**config.mk**
```make
export PLATFORM = asap7
export DESIGN_NAME = sr_ff_bank_param
export DESIGN_NICKNAME = d
export VERILOG_FILES = /design/src/rtl/sr_ff_bank_param.sv
export SDC_FILE = /design/constraint.sdc
export NUM_CORES = 1
export LEC_CHECK = 0
export BUFFER_PORTS_ARGS = -buffer_cell BUFx2_ASAP7_75t_R
export CAP_MARGIN = 20
export CORE_ASPECT_RATIO = 1.25
export CORE_MARGIN = 2
export CORE_UTILIZATION = 46
export CORNER = TC
export DETAILED_ROUTE_END_ITERATION = 10
export GPL_TIMING_DRIVEN = 0
export HOLD_SLACK_MARGIN = 3.0
export PLACE_DENSITY_LB_ADDON = 0.08
export REMOVE_ABC_BUFFERS = 1
export SETUP_SLACK_MARGIN = 50.0
export SLEW_MARGIN = 20
export SYNTH_ARGS = -nofsm -noshare
export SYNTH_HDL_FRONTEND = slang
export SYNTH_SLANG_ARGS = --single-unit
```
**constraint.sdc**
```tcl
# times in ps, capacitances in fF
create_clock -name clk -period 250 [get_ports clk]
set_clock_uncertainty 15 [all_clocks]
set_input_delay 25 -clock clk [delete_from_list [all_inputs] [get_ports clk]]
set_output_delay 25 -clock clk [all_outputs]
set_load 1 [all_outputs]
```
**src/rtl/sr_ff_bank_param.sv**
```systemverilog
// Bank of WIDTH posedge flip-flops with a shared SR/JK/D/T mode and per-bit enables.
// SR illegal inputs (S=R=1) resolve by INV_POLICY and are logged in sticky flags and a saturating counter.
module sr_ff_bank_param #(
  parameter int               WIDTH      = 8,
  parameter logic [WIDTH-1:0] RST_VAL    = '0,
  parameter int               INV_POLICY = 0,
  parameter int               CNT_W      = 4
) (
  input  logic             clk,
  input  logic             rst,
  input  logic [1:0]       mode,
  input  logic [WIDTH-1:0] en,
  input  logic [WIDTH-1:0] a,
  input  logic [WIDTH-1:0] b,
  input  logic             err_clr,
  output logic [WIDTH-1:0] q,
  output logic [WIDTH-1:0] qbar,
  output logic [WIDTH-1:0] err_flag,
  output logic [CNT_W-1:0] err_cnt,
  output logic             err_any
);

  localparam logic [1:0] MODE_SR = 2'b00;
  localparam logic [1:0] MODE_JK = 2'b01;
  localparam logic [1:0] MODE_D  = 2'b10;
  localparam logic [1:0] MODE_T  = 2'b11;

  // Out-of-range policies fall back to hold.
  localparam int INV_EFF = (INV_POLICY >= 0 && INV_POLICY <= 2) ? INV_POLICY : 0;

  localparam logic [CNT_W-1:0] CNT_ONE  = {{(CNT_W-1){1'b0}}, 1'b1};
  localparam logic [CNT_W-1:0] CNT_ZERO = '0;

  function automatic logic resolve_sr_illegal(input logic qv);
    logic r;
    case (INV_EFF)
      1:       r = 1'b1;
      2:       r = 1'b0;
      default: r = qv;
    endcase
    return r;
  endfunction

  function automatic logic next_bit(input logic [1:0] m, input logic qv,
                                    input logic av, input logic bv);
    logic r;
    r = qv;
    case (m)
      MODE_SR: begin
        case ({av, bv})
          2'b01:   r = 1'b0;
          2'b10:   r = 1'b1;
          2'b11:   r = resolve_sr_illegal(qv);
          default: r = qv;
        endcase
      end
      MODE_JK: begin
        case ({av, bv})
          2'b01:   r = 1'b0;
          2'b10:   r = 1'b1;
          2'b11:   r = ~qv;
          default: r = qv;
        endcase
      end
      MODE_D:  r = av;
      MODE_T:  r = av ? ~qv : qv;
      default: r = qv;
    endcase
    return r;
  endfunction

  function automatic logic [CNT_W-1:0] sat_inc(input logic [CNT_W-1:0] c);
    return (&c) ? c : c + CNT_ONE;
  endfunction

  logic [WIDTH-1:0] q_p1;
  logic [WIDTH-1:0] flag_p1;
  logic [CNT_W-1:0] cnt_p1;

  logic [WIDTH-1:0] nxt_q_p0;
  logic [WIDTH-1:0] illegal_p0;

  // Stage p0: per-channel next state and illegal-SR detection
  always_comb begin
    nxt_q_p0   = q_p1;
    illegal_p0 = '0;
    for (int i = 0; i < WIDTH; i++) begin
      if (en[i]) begin
        nxt_q_p0[i] = next_bit(mode, q_p1[i], a[i], b[i]);
      end
      illegal_p0[i] = (mode == MODE_SR) && en[i] && a[i] && b[i];
    end
  end

  // Stage p1: state, sticky flags and event counter; a same-cycle event beats err_clr
  always_ff @(posedge clk) begin
    if (rst) begin
      q_p1    <= RST_VAL;
      flag_p1 <= '0;
      cnt_p1  <= CNT_ZERO;
    end else begin
      q_p1 <= nxt_q_p0;
      if (err_clr) begin
        flag_p1 <= illegal_p0;
        cnt_p1  <= (|illegal_p0) ? CNT_ONE : CNT_ZERO;
      end else begin
        flag_p1 <= flag_p1 | illegal_p0;
        if (|illegal_p0) begin
          cnt_p1 <= sat_inc(cnt_p1);
        end
      end
    end
  end

  assign q        = q_p1;
  assign qbar     = ~q_p1;
  assign err_flag = flag_p1;
  assign err_cnt  = cnt_p1;
  assign err_any  = |flag_p1;

endmodule
```
==> Yosys cells after proc, flatten, opt, wreduce, memory -nomap -nowiden <==
Cells that the tools add are included.
{ "word_totals": {"regBits": 20, "latch_bits": 0, "ram_bits": 0, "rom_bits": 0, "input_bits": 29, "out_inout_bits": 29, "word_cells": 148, "mem_count": 0} }
{ "classes": {"n_addsub": 1, "multipliers": 0, "div_mod_pow": 0, "n_lt_le_gt_ge": 0, "eq_ne": 52, "n_shift": 0, "n_mux": 37, "bitwise_logic": 10, "reduce_logical": 38} }
{ "op_table": {"columns": ["cell", "count"], "rows": [
  ["equality test 2 bit (second input constant)", 18],
  ["AND reduction 4 bit", 9],
  ["case mux 1 bit (4 select lines)", 8],
  ["inequality test 4 x 1 -> 1 bit (second input constant)", 7],
  ["logical AND 1 bit", 24],
  ["inequality test 3 x 1 -> 1 bit (second input constant)", 8],
  ["case mux 1 bit (3 select lines)", 8],
  ["equality test 2 x 1 -> 1 bit (second input constant)", 9],
  ["inequality test 2 bit (second input constant)", 9],
  ["case mux 1 bit (2 select lines)", 8],
  ["OR reduction 8 bit", 2],
  ["2-to-1 mux 4 bit", 3],
  ["2-to-1 mux 1 bit", 9],
  ["2-to-1 mux 8 bit", 1],
  ["NOT 1 bit", 8],
  ["NOT 8 bit", 1],
  ["bitwise OR 8 bit", 1],
  ["adder 4 x 1 -> 4 bit (second input constant)", 1],
  ["inequality test 4 bit (second input constant)", 1],
  ["logical NOT 2 bit", 1],
  ["AND reduction 2 bit", 1],
  ["nonzero test 2 bit", 1]
]} }

==> Longest topological paths before layout <==
Gate-level depths: netlist of the first run.
{ "depth": {"ltp_word": 7, "depth_mapped": 8, "mapped_depth_nobuf": 5} }

==> Worst setup path before layout of the first run <==
OpenSTA, ideal clock, no wires.
{ "synth_path": {"kind": "input-to-reg", "start": "input mode[0]", "end": "register cnt_p1[1], in the netlist err_cnt[1]", "setup_time_ps": 20.5, "arrival_time_ps": 212.8, "required_ps": 214.5, "slack_ps": 1.6, "path_stages": 8, "path_buffers": 3, "cell_sequence": "BUFx6f NOR2x2 BUFx6f OA21x2 OR5x1 BUFx6f NAND3x1 AND4x2"} }
{ "synth_via": {"elab_chain_len": 7, "word_cells_on_any_way": 28, "classes_between": "reduce/logical: 28"} }
{ "synth_lines": {"columns": ["item", "line_no", "rtl"], "rows": [
  ["start: declaration", "11", "input logic [1:0] mode,"],
  ["logical NOT 2 bit (*)", "91", "illegal_p0[i] = (mode == MODE_SR) && en[i] && a[i] && b[i];"],
  ["logical AND 1 bit (3 in series)", "91", null],
  ["OR reduction 8 bit (*)", "108", "if (|illegal_p0) begin"],
  ["nonzero test 2 bit (no source line) (*)", null, null],
  ["AND reduction 2 bit (no source line) (*)", null, null],
  ["end signal: assignment", "105", "cnt_p1 <= (|illegal_p0) ? CNT_ONE : CNT_ZERO;"],
  ["end signal: assignment", "109", "cnt_p1 <= sat_inc(cnt_p1);"],
  ["end: declaration", "78", "logic [CNT_W-1:0] cnt_p1;"]
]} }
Every way passes the cells marked *; elsewhere a longest branch is shown, timed or not.
A chain may end at the register's enable or synchronous reset.

==> Final worst setup path of the first run <==
{ "layout_path": {"start": "register flag_p1[7], in the netlist err_flag[7]", "end": "output err_any"} }
{ "layout_via": {"elab_chain_len": 1} }
{ "layout_lines": {"columns": ["item", "line_no", "rtl"], "rows": [
  ["start: declaration", "77", "logic [WIDTH-1:0] flag_p1;"],
  ["start signal: assignment", "104", "flag_p1 <= illegal_p0;"],
  ["start signal: assignment", "107", "flag_p1 <= flag_p1 | illegal_p0;"],
  ["OR reduction 8 bit", "119", "assign err_any = |flag_p1;"],
  ["end: declaration", "20", "output logic err_any"]
]} }
Every way passes these cells.

==> results of run 1 <==
## area by class of cell
type | count | area share
repair buffers | 93 | 0.259
inverters | 40 | 0.0655
clock buffers | 4 | 0.0114
flip-flops and latches | 20 | 0.198
well taps | 52 | 0.0516
multi-input cells | 118 | 0.414
## cells in the mapped netlist, drive strengths merged
| cell type | n |
|---|---|
| BUF | 8 |
| AND3 | 22 |
| AND4 | 4 |
| AOI211 | 1 |
| OA21 | 26 |
| AND2 | 8 |
| AO21 | 10 |
| OR5 | 1 |
| OAI22 | 1 |
| NAND2 | 3 |
| NAND3 | 2 |
| OR3 | 1 |
| DFFHQN | 20 |
| INV | 40 |
| OAI21 | 9 |
| AO22 | 6 |
| AO222 | 1 |
| NOR2 | 12 |
| OA211 | 8 |
| AND5 | 1 |
| OR2 | 1 |
## placed cells by master (no fill, tap or decap)
cell type | Yosys | layout
AND3x1 | 22 | 22
DFFHQNx1 | 20 | 20
AO21x1 | 10 | 10
BUFx4 | 0 | 1
OR2x2 | 1 | 1
AOI211x1 | 1 | 1
INVx2 | 0 | 12
AND5x1 | 1 | 1
OR3x1 | 1 | 1
AO22x1 | 6 | 6
NOR2x2 | 1 | 1
NAND2x2 | 0 | 1
OA211x2 | 8 | 8
OAI22x1 | 1 | 1
BUFx2 | 4 | 63
NOR2x1 | 11 | 12
INVx1 | 40 | 28
BUFx12f | 0 | 2
OR5x2 | 0 | 1
AND4x2 | 1 | 1
AO222x2 | 1 | 1
AND4x1 | 3 | 3
OAI21x1 | 9 | 9
NAND3x1 | 2 | 2
BUFx4f | 1 | 1
AND2x4 | 0 | 1
AND2x2 | 8 | 7
NAND2x1 | 3 | 2
BUFx3 | 0 | 30
OA21x2 | 26 | 26
## registers in the layout (all words and copies together), names as in the netlist
register,count
err_cnt,4
err_flag,8
q,8
## through the flow
| step | utilization | power (W) | cells |
|---|---|---|---|
| floorplan | - | 0.000150 | 177 |
| global placement | 0.610 | 0.000180 | 286 |
| detailed placement | 0.610 | 0.000180 | 286 |
| CTS | 0.677 | 0.000238 | 317 |
| global route | 0.711 | 0.000254 | 327 |
| finish | 0.711 | 0.000244 | 327 |
## power by group
part | switching, W | internal (W)
Clock | 0.0000294 | 0.0000197
Sequential | 0.00000507 | 0.000101
Combinational | 0.0000381 | 0.0000512
## metal layers
| metal | share of wire | wire, µm | track usage | up-vias |
|---|---|---|---|---|
| M2 | 0.37 | 194 | 0.107 | 989 |
| M5 | 0.062 | 33 | 0.0222 | 0 |
| M4 | 0.094 | 50 | 0.0295 | 36 |
| M3 | 0.47 | 251 | 0.107 | 108 |
| M6 | 0 | 0 | 0 | 0 |
| M7 | 0 | 0 | 0 | - |
| M1 | - | - | - | 807 |
## critical path, stage by stage, from the launching register on
cell and delay, ps:
DFFHQNx1 61, AND4x1 32, AND5x1 36, INVx1 9, BUFx3 18
## how the worst max path moves through the flow
stage	startpoint	endpoint	cells past startpoint
6_report	err_flag[7]$_SDFF_PP0_	err_any	4
5_1_grt	err_flag[6]$_SDFF_PP0_	err_any	4
3_3_place_gp	mode[1]	err_cnt[1]$_SDFFE_PP0P_	6
3_5_place_dp	mode[1]	err_cnt[1]$_SDFFE_PP0P_	6
4_1_cts	err_flag[6]$_SDFF_PP0_	err_any	4
2_1_floorplan	en[2]	err_cnt[1]$_SDFFE_PP0P_	5
## logic make-up after synthesis
group / Yosys count
buf+inv: 48
compound gates: 62
simple gates: 55
flops: 20
## repair_timing
action                     CTS  global route
resized for setup           12            21
pin swaps                    7            13
cloned                       1             1
hold buffers                13             1
hold endpoints to repair    10             1
setup buffers               13             8
setup endpoints to repair   20            19
==> impl_metrics.tcl, run 1 <==
set metrics [dict create \
    die_w_um 9.95 \
    placed_cell_area_um2 25.2 \
    regArea_um2 5.83 \
    ant_nets 0 \
    synth_top_area_cell "DFFHQNx1" \
    synth_fa_ha_area_frac 0 \
    max-cap-violations 0 \
    vias 1940 \
    dr.pass1.iters 2 \
    r2r_start "q[4]$_SDFFE_PP0P_" \
    nFillCells 245 \
    clock-sinks 20 \
    finalWirelength_um 530 \
    io_pins 58 \
    min_path_cells 3 \
    grt_overflow_total 0 \
    worstReg2RegEnd "q[4]$_SDFFE_PP0P_" \
    grt_util_all_layers 0.0545 \
    power.density_mw_per_mm2 8310 \
    rsz0062_at_grt "yes" \
    yosys_warnings 1 \
    port_buffers 57 \
    grt_max_degree 27 \
    place_ws_ps -80.1 \
    max_slew_margin 0.616 \
    cts_buffer_depth 2 \
    crit_arrival_ps 203 \
    hold_end "q[0]$_SDFFE_PP0P_" \
    ff2ff_setup_slack_ps 52 \
    setup_viol 0 \
    multiInputGateArea_um2 12.2 \
    synth-seq-cells 20 \
    netlist_area_um2 20.4 \
    viasPerCell 5.93 \
    r2r_cells 5 \
    p_leak_nw 29.0 \
    drc 0 \
    timing.hold.ws_ps 6.79 \
    final_max_slew_viol_count 0 \
    synthesis.instances 185 \
    design_area_um2 29.4 \
    cp_data_required_time_ps 210 \
    yosysTopAreaCellShare 0.286 \
    path_max_fanout 2 \
    routedWlPerCell_um 1.62 \
    min_from "mode[0]" \
    grt_pass1_vias 1784 \
    cp-start-kind "register" \
    synth_xor_area_frac 0 \
    start_util 0.493 \
    cts_tree "built" \
    tightest_slew_ps 123 \
    hpwl_um 384 \
    setup_tns_ps 0 \
    post-route-period-util 0.973 \
    path_clk_slew_ps 35 \
    synth.yosys.seq_area_share 0.286 \
    fin_nets 305 \
    area_growth_pct 44.3 \
    syn_area_per_cell_um2 0.110 \
    worstSetupPathType "reg -> out" \
    setup_ws_ps 6.82 \
    critPathCaptureType "output port" \
    synthSimpleGateAreaFrac 0.253 \
    fin_crit_ps 243 \
    synth.area.top_cells "DFFHQNx1 (29%), OA21x2 (13%), AND3x1 (9.4%)" \
    die_area_um2 114 \
    htree_levels 1 \
    grt_pass1_wl_um 829 \
    status "complete, no violations" \
    hold_viol 0 \
    place.gp.congestion 0.528 \
    die_h_um 11.4 \
    final_layout_size_suffix_gt1_frac 0.571 \
    synth_comb_area_leader "compound AO/OA/AOI/OAI gates" \
    yosysUniqueCellTypes 25 \
    rows 26 \
    insertedDiodeCount 0 \
    timing.fmax_mhz 4110 \
    cts_buffers 3 \
    drt_iter0_drc 41 \
    fp.coreArea_um2 41.3 \
    worstSkewPairLatency_ps 46 \
    ir_drop_v 0.00484 \
    cts-root-buf "BUFx2" \
    synth_compound_area_frac 0.334 \
    hold_path_class "in -> reg" \
]
(Power assumes the default switching activity.)
==> run 2: changes to the inputs <==
--- a/config.mk
+++ b/config.mk
@@ -6,9 +6,10 @@
 export NUM_CORES = 1
 export LEC_CHECK = 0
+export ABC_AREA = 1
 export BUFFER_PORTS_ARGS = -buffer_cell BUFx2_ASAP7_75t_R
 export CAP_MARGIN = 20
-export CORE_ASPECT_RATIO = 1.25
+export CORE_ASPECT_RATIO = 2
 export CORE_MARGIN = 2
-export CORE_UTILIZATION = 46
+export CORE_UTILIZATION = 47
 export CORNER = TC
 export DETAILED_ROUTE_END_ITERATION = 10
==> constraint.sdc (replaced) <==
# times in ps, capacitances in fF
create_clock -name clk -period 250 [get_ports clk]
set_clock_uncertainty 15 [all_clocks]
set_input_delay 0 -clock clk [delete_from_list [all_inputs] [get_ports clk]]
set_output_delay 0 -clock clk [all_outputs]
set_load 1 [all_outputs]
==> impl_metrics.tcl, run 2 <==
set metrics [dict create \
    status "complete, no violations" \
    worstSkewPairLatency_ps 47 \
    cp_top_family "simple AND/OR/NAND/NOR gates" \
    place_ws_ps -31.0 \
    path_max_fanout 3 \
    yosysTopAreaCellShare 0.245 \
    clock-sinks 20 \
    r2r_start "err_cnt[1]$_SDFFE_PP0P_" \
    power.density_mw_per_mm2 7000 \
    dr.pass1.iters 2 \
    path_clk_slew_ps 37 \
    final_cell_mix "BUFx2 (112), INVx1 (44), NAND2x1 (28)" \
    yosys_warnings 1 \
    hold_path_class "in -> reg" \
    cts_buffers 3 \
    drt_iter0_drc 30 \
    place.gp.congestion 0.541 \
    stdcell_count 412 \
    seqPwrFrac 0.427 \
    nFillCells 285 \
    critPathCaptureType "output port" \
    port_buffers 57 \
    setup_ws_ps 16.0 \
    dpl.cell_count 340 \
    r2r_cells 5 \
    ir_drop_v 0.00369 \
    hpwl_um 514 \
    grt_overflow_total 0 \
    p_total_w 0.000246 \
    tightest_slew_ps 95.6 \
    hold_end "q[7]$_SDFFE_PP0P_" \
    grt_max_degree 15 \
    netlist_area_um2 23.8 \
    yosys.cell_count.top_type "INVx1" \
    vias 2313 \
    p_clk_frac 0.173 \
    fin_crit_ps 234 \
    insertedDiodeCount 0 \
    min_from "b[7]" \
    synthesis.instances 217 \
    viasPerCell 5.61 \
    switchingPower_w 0.0000832 \
    fin_nets 371 \
    fp.coreArea_um2 48.3 \
    worstReg2RegEnd "err_cnt[0]$_SDFFE_PP0P_" \
    sw_frac_of_total 0.339 \
    io_pins 58 \
    die_area_um2 127 \
    cts_buffer_depth 2 \
    hold_viol 0 \
    syn_area_per_cell_um2 0.110 \
    ant_nets 0 \
    die_h_um 14.1 \
    min_path_cells 6 \
    start_util 0.492 \
    final_layout_size_suffix_gt1_frac 0.468 \
    cp_data_required_time_ps 235 \
    finalWirelength_um 661 \
    final_max_slew_viol_count 0 \
    cp-start-kind "register" \
    grt_pass1_wl_mm 1.08 \
    drc 0 \
    crit_arrival_ps 219 \
    synth.area.top_cells "DFFHQNx1 (25%), NAND2x1 (10%), INVx1 (8.6%)" \
    setup_viol 0 \
    cts_tree "built" \
    rsz0062_at_grt "yes" \
    synth_common_cells "INVx1 (47), NAND2x1 (28), DFFHQNx1 (20)" \
    ff2ff_setup_slack_ps 48 \
    synth.yosys.seq_area_share 0.245 \
    grt_pass1_vias 2357 \
    yosysUniqueCellTypes 30 \
    synthFlopType "DFFHQNx1" \
    mostFrequentLayoutCell "BUFx2" \
    synth_top_area_cell "DFFHQNx1" \
    worstSetupPathType "reg -> out" \
    async_flop_share 0 \
    max-cap-violations 0 \
    rows 36 \
    post-route-period-util 0.936 \
    slowest_stage "DFFHQNx1" \
    routedWlPerCell_um 1.60 \
    path_cells "INVx2 -> OR4x1 -> OR5x1 -> BUFx3" \
    timing.fmax_mhz 4270 \
    synth-seq-cells 20 \
    cp_num_buf_inv 2 \
    htree_levels 1 \
    slowest_delay_ps 60 \
    grt_util_all_layers 0.0651 \
    p_int_w 0.000163 \
    p_leak_nw 29.8 \
    area_growth_pct 47.6 \
    max_slew_margin 0.701 \
    cts-root-buf "BUFx2" \
    combPwrFrac 0.400 \
    die_w_um 9.03 \
]
==> run 2: through the flow <==
step	util	TNS (ps)	instance area (µm²)	hold WS [ps]
after floorplan	-	0	23.1	-20.3
after global placement	0.607	-86.3	29.3	16.2
after detailed placement	0.607	-87.8	29.3	16.5
after CTS	0.709	0	34.2	4.84
after global routing	0.727	0	35.1	6.71
final	0.727	0	35.1	5.02
==> run 2: power groups by stage <==
stage	Combinational, W	Clock, W	Sequential, W
after floorplan	0.0000489	0	0.000109
after global placement	0.0000781	0	0.000109
after detailed placement	0.0000785	0	0.000109
after CTS	0.0000965	0.0000424	0.000105
after global routing	0.000104	0.0000456	0.000105
final	0.0000983	0.0000425	0.000105
==> run 2: worst min-delay path, cell delays in order <==
cell and delay [ps]:
BUFx2 17, NAND2x1 13, AOI21x1 12, AO221x1 18
BUFx2 17, AOI21x1 9
==> run 2: repair_timing <==
| action | in CTS | in global routing |
|---|---|---|
| hold buffers | 54 | 0 |
| gates cloned | 1 | 0 |
| resized for setup | 4 | 8 |
| endpoints found under the setup margin | 6 | 4 |
| pin swaps | 9 | 4 |
| hold endpoints to repair | 20 | 0 |
| setup buffers | 6 | 8 |
==> run 2: worst max-delay path by stage <==
stage                      startpoint                 endpoint  slack (ps)  cells after the start
3_5_place_dp                  mode[0]  err_cnt[0]$_SDFFE_PP0P_         -31                     10
6_report       err_flag[6]$_SDFF_PP0_                  err_any          16                      4
4_1_cts        err_flag[4]$_SDFF_PP0_                  err_any          16                      4
2_1_floorplan                 mode[1]  err_cnt[0]$_SDFFE_PP0P_          42                      9
3_3_place_gp                  mode[0]  err_cnt[0]$_SDFFE_PP0P_         -30                     10
5_1_grt        err_flag[6]$_SDFF_PP0_                  err_any          10                      4
==> run 2: logic make-up (layout without fill, tap and decap cells) <==
group,Yosys count,in the layout,share of synthesized area
compound gates,49,49,0.235
buf+inv,55,177,0.123
flops,20,20,0.245
simple gates,93,94,0.397
==> run 2: cell type report <==
type | instances | area (µm²) | share of cell area
Clock buffer | 3 | 0.219 | 0.00623
Multi-Input combinational cell | 143 | 15.3 | 0.434
Tap cell | 72 | 2.10 | 0.0598
Timing Repair Buffer | 125 | 9.40 | 0.268
Sequential cell | 20 | 5.83 | 0.166
Inverter | 49 | 2.30 | 0.0656
==> run 2: routing by layer <==
| metal | global-route usage | up-vias | wire length, µm |
|---|---|---|---|
| M7 | 0 | - | 0 |
| M6 | 0 | 0 | 0 |
| M5 | 0.0232 | 0 | 39 |
| M4 | 0.0240 | 36 | 57 |
| M3 | 0.157 | 112 | 366 |
| M2 | 0.106 | 1208 | 198 |
| M1 | - | 957 | - |
==> run 3: changes to the inputs <==
- clock period: 250 -> 206 ps (I/O delays scaled with it)
==> impl_metrics.tcl, run 3 (synthesis gave the netlist of run 2 again) <==
set metrics [dict create \
    port_buffers 57 \
    die_h_um 14.1 \
    combPwrFrac 0.420 \
    sw_frac_of_total 0.335 \
    max-cap-violations 0 \
    timing.fmax_mhz 4290 \
    viasPerCell 5.65 \
    mostFrequentLayoutCell "BUFx2" \
    wl_m2_um 208 \
    p_leak_nw 33.6 \
    seqPwrFrac 0.412 \
    io_pins 58 \
    grt_max_degree 12 \
    area_growth_pct 54.5 \
    drc 0 \
    finish.utilization 0.761 \
    ff2ff_setup_slack_ps 1 \
    hold_path_class "in -> reg" \
    grt_pass1_vias 2368 \
    worstSkewPairLatency_ps 47 \
    wl_m4_um 55 \
    finalWirelength_um 694 \
    cts_buffers 3 \
    cp_data_required_time_ps 191 \
    path_cells "INVx2 -> OR4x1 -> OR5x1 -> BUFx3" \
    insertedDiodeCount 0 \
    ir_drop_v 0.00518 \
    placed_cell_area_um2 29.3 \
    setup_ws_ps -26.9 \
    slowest_delay_ps 60 \
    clock-sinks 20 \
    worstReg2RegEnd "err_cnt[1]$_SDFFE_PP0P_" \
    dpl.cell_count 340 \
    vias 2379 \
    crit_path_start "err_flag[4]$_SDFF_PP0_" \
    switchingPower_w 0.000103 \
    tightest_slew_ps 96.8 \
    grt_overflow_total 0 \
    stdcell_count 421 \
    final_cell_mix "BUFx2 (83), BUFx3 (47), INVx1 (36)" \
    worstSetupPathType "reg -> out" \
    routed-wl-m3_um 395 \
    design_area_um2 36.7 \
    status "finished with violations" \
    grt_pass1_wl_mm 1.10 \
    post-route-period-util 1.13 \
    grt_util_all_layers 0.0666 \
    hold_viol 0 \
    fin_nets 380 \
    crit_arrival_ps 218 \
    start_util 0.492 \
    fp.coreArea_um2 48.3 \
    hpwl_um 514 \
    violations "setup timing" \
    final_max_slew_viol_count 0 \
    cts-root-buf "BUFx2" \
    p_int_w 0.000205 \
    multiInputGateArea_um2 15.3 \
    path_max_fanout 3 \
    routedWlPerCell_um 1.65 \
    power.density_mw_per_mm2 8390 \
    rsz0062_at_grt "yes" \
    place.gp.congestion 0.541 \
    final_layout_size_suffix_gt1_frac 0.504 \
    die_area_um2 127 \
    ant_nets 0 \
    die_w_um 9.03 \
    path_clk_slew_ps 35 \
    setup_viol 1 \
    regArea_um2 5.83 \
    htree_levels 1 \
    fin_crit_ps 233 \
    nFillCells 288 \
    dr.pass1.iters 2 \
    drt_iter0_drc 26 \
    cts_tree "built" \
    p_clk_frac 0.168 \
    max_slew_margin 0.698 \
    critPathCaptureType "output port" \
    r2r_start "err_cnt[0]$_SDFFE_PP0P_" \
    cp-start-kind "register" \
    cts_buffer_depth 2 \
    slowest_stage "DFFHQNx1" \
    endpoint "err_any" \
    r2r_cells 5 \
    rows 36 \
]
[run 3: changes by cell type in the layout (fill, tap and decap cells not counted), sizes merged]
| cell | change |
|---|---|
| INV | +1 |
| BUF | +8 |
[run 3: metal layers]
layer,share of wire,vias up,track usage
M7,0,-,0
M2,0.30,1242,0.111
M5,0.049,0,0.0225
M6,0,0,0
M1,-,975,-
M3,0.57,128,0.162
M4,0.079,34,0.0214
[run 3: cell type report]
| class | instances | area share |
|---|---|---|
| clock buffers | 3 | 0.00595 |
| inverters | 49 | 0.0667 |
| multi-input cells | 143 | 0.416 |
| flip-flops and latches | 20 | 0.159 |
| well taps | 72 | 0.0571 |
| repair buffers | 133 | 0.294 |
| repair inverters | 1 | 0.00159 |
[run 3: how the worst min path moves through the flow]
stage / from / cells after the start / end / slack [ps]
finish: b[3] / 6 / q[3]$_SDFFE_PP0P_ / 4
global route: b[0] / 5 / q[0]$_SDFFE_PP0P_ / 4
CTS: mode[0] / 4 / q[0]$_SDFFE_PP0P_ / 3
detailed placement: en[5] / 2 / err_flag[5]$_SDFF_PP0_ / 17
global placement: en[3] / 2 / err_flag[3]$_SDFF_PP0_ / 16
floorplan: rst / 1 / err_cnt[1]$_SDFFE_PP0P_ / -20
[run 3: timing repair]
action / CTS / global route
setup buffers: 18 / 6
setup endpoints to repair: 35 / 41
hold buffers: 51 / 1
endpoints found under the hold margin: 20 / 1
pin swaps: 16 / 6
cloned: 2 / 0
gates resized for setup: 38 / 17
[run 3: metrics by stage]
stage	setup slack, ps	setup TNS [ps]	power (W)	hold slack, ps
global route	-34.7	-41.4	0.000319	3.88
detailed placement	-75.0	-516	0.000228	16.5
CTS	-27.9	-43.1	0.000303	3.12
floorplan	-1.98	-1.98	0.000192	-20.3
finish	-26.9	-26.9	0.000308	3.76
global placement	-74.2	-514	0.000227	16.2
[run 3: power by group through the flow]
stage                     registers [W]  clock network, W  logic [W]
after global placement         0.000133                 0  0.0000948
after floorplan                0.000133                 0  0.0000594
after detailed placement       0.000133                 0  0.0000953
after CTS                      0.000127         0.0000514   0.000125
final                          0.000127         0.0000518   0.000130
after global routing           0.000128         0.0000555   0.000136
[run 3: worst max-delay path: cells and delay by family (launching register included)]
| family | cells | cell delay [ps] |
|---|---|---|
| simple gates | 2 | 79 |
| flops | 1 | 60 |
| buf+inv | 2 | 32 |
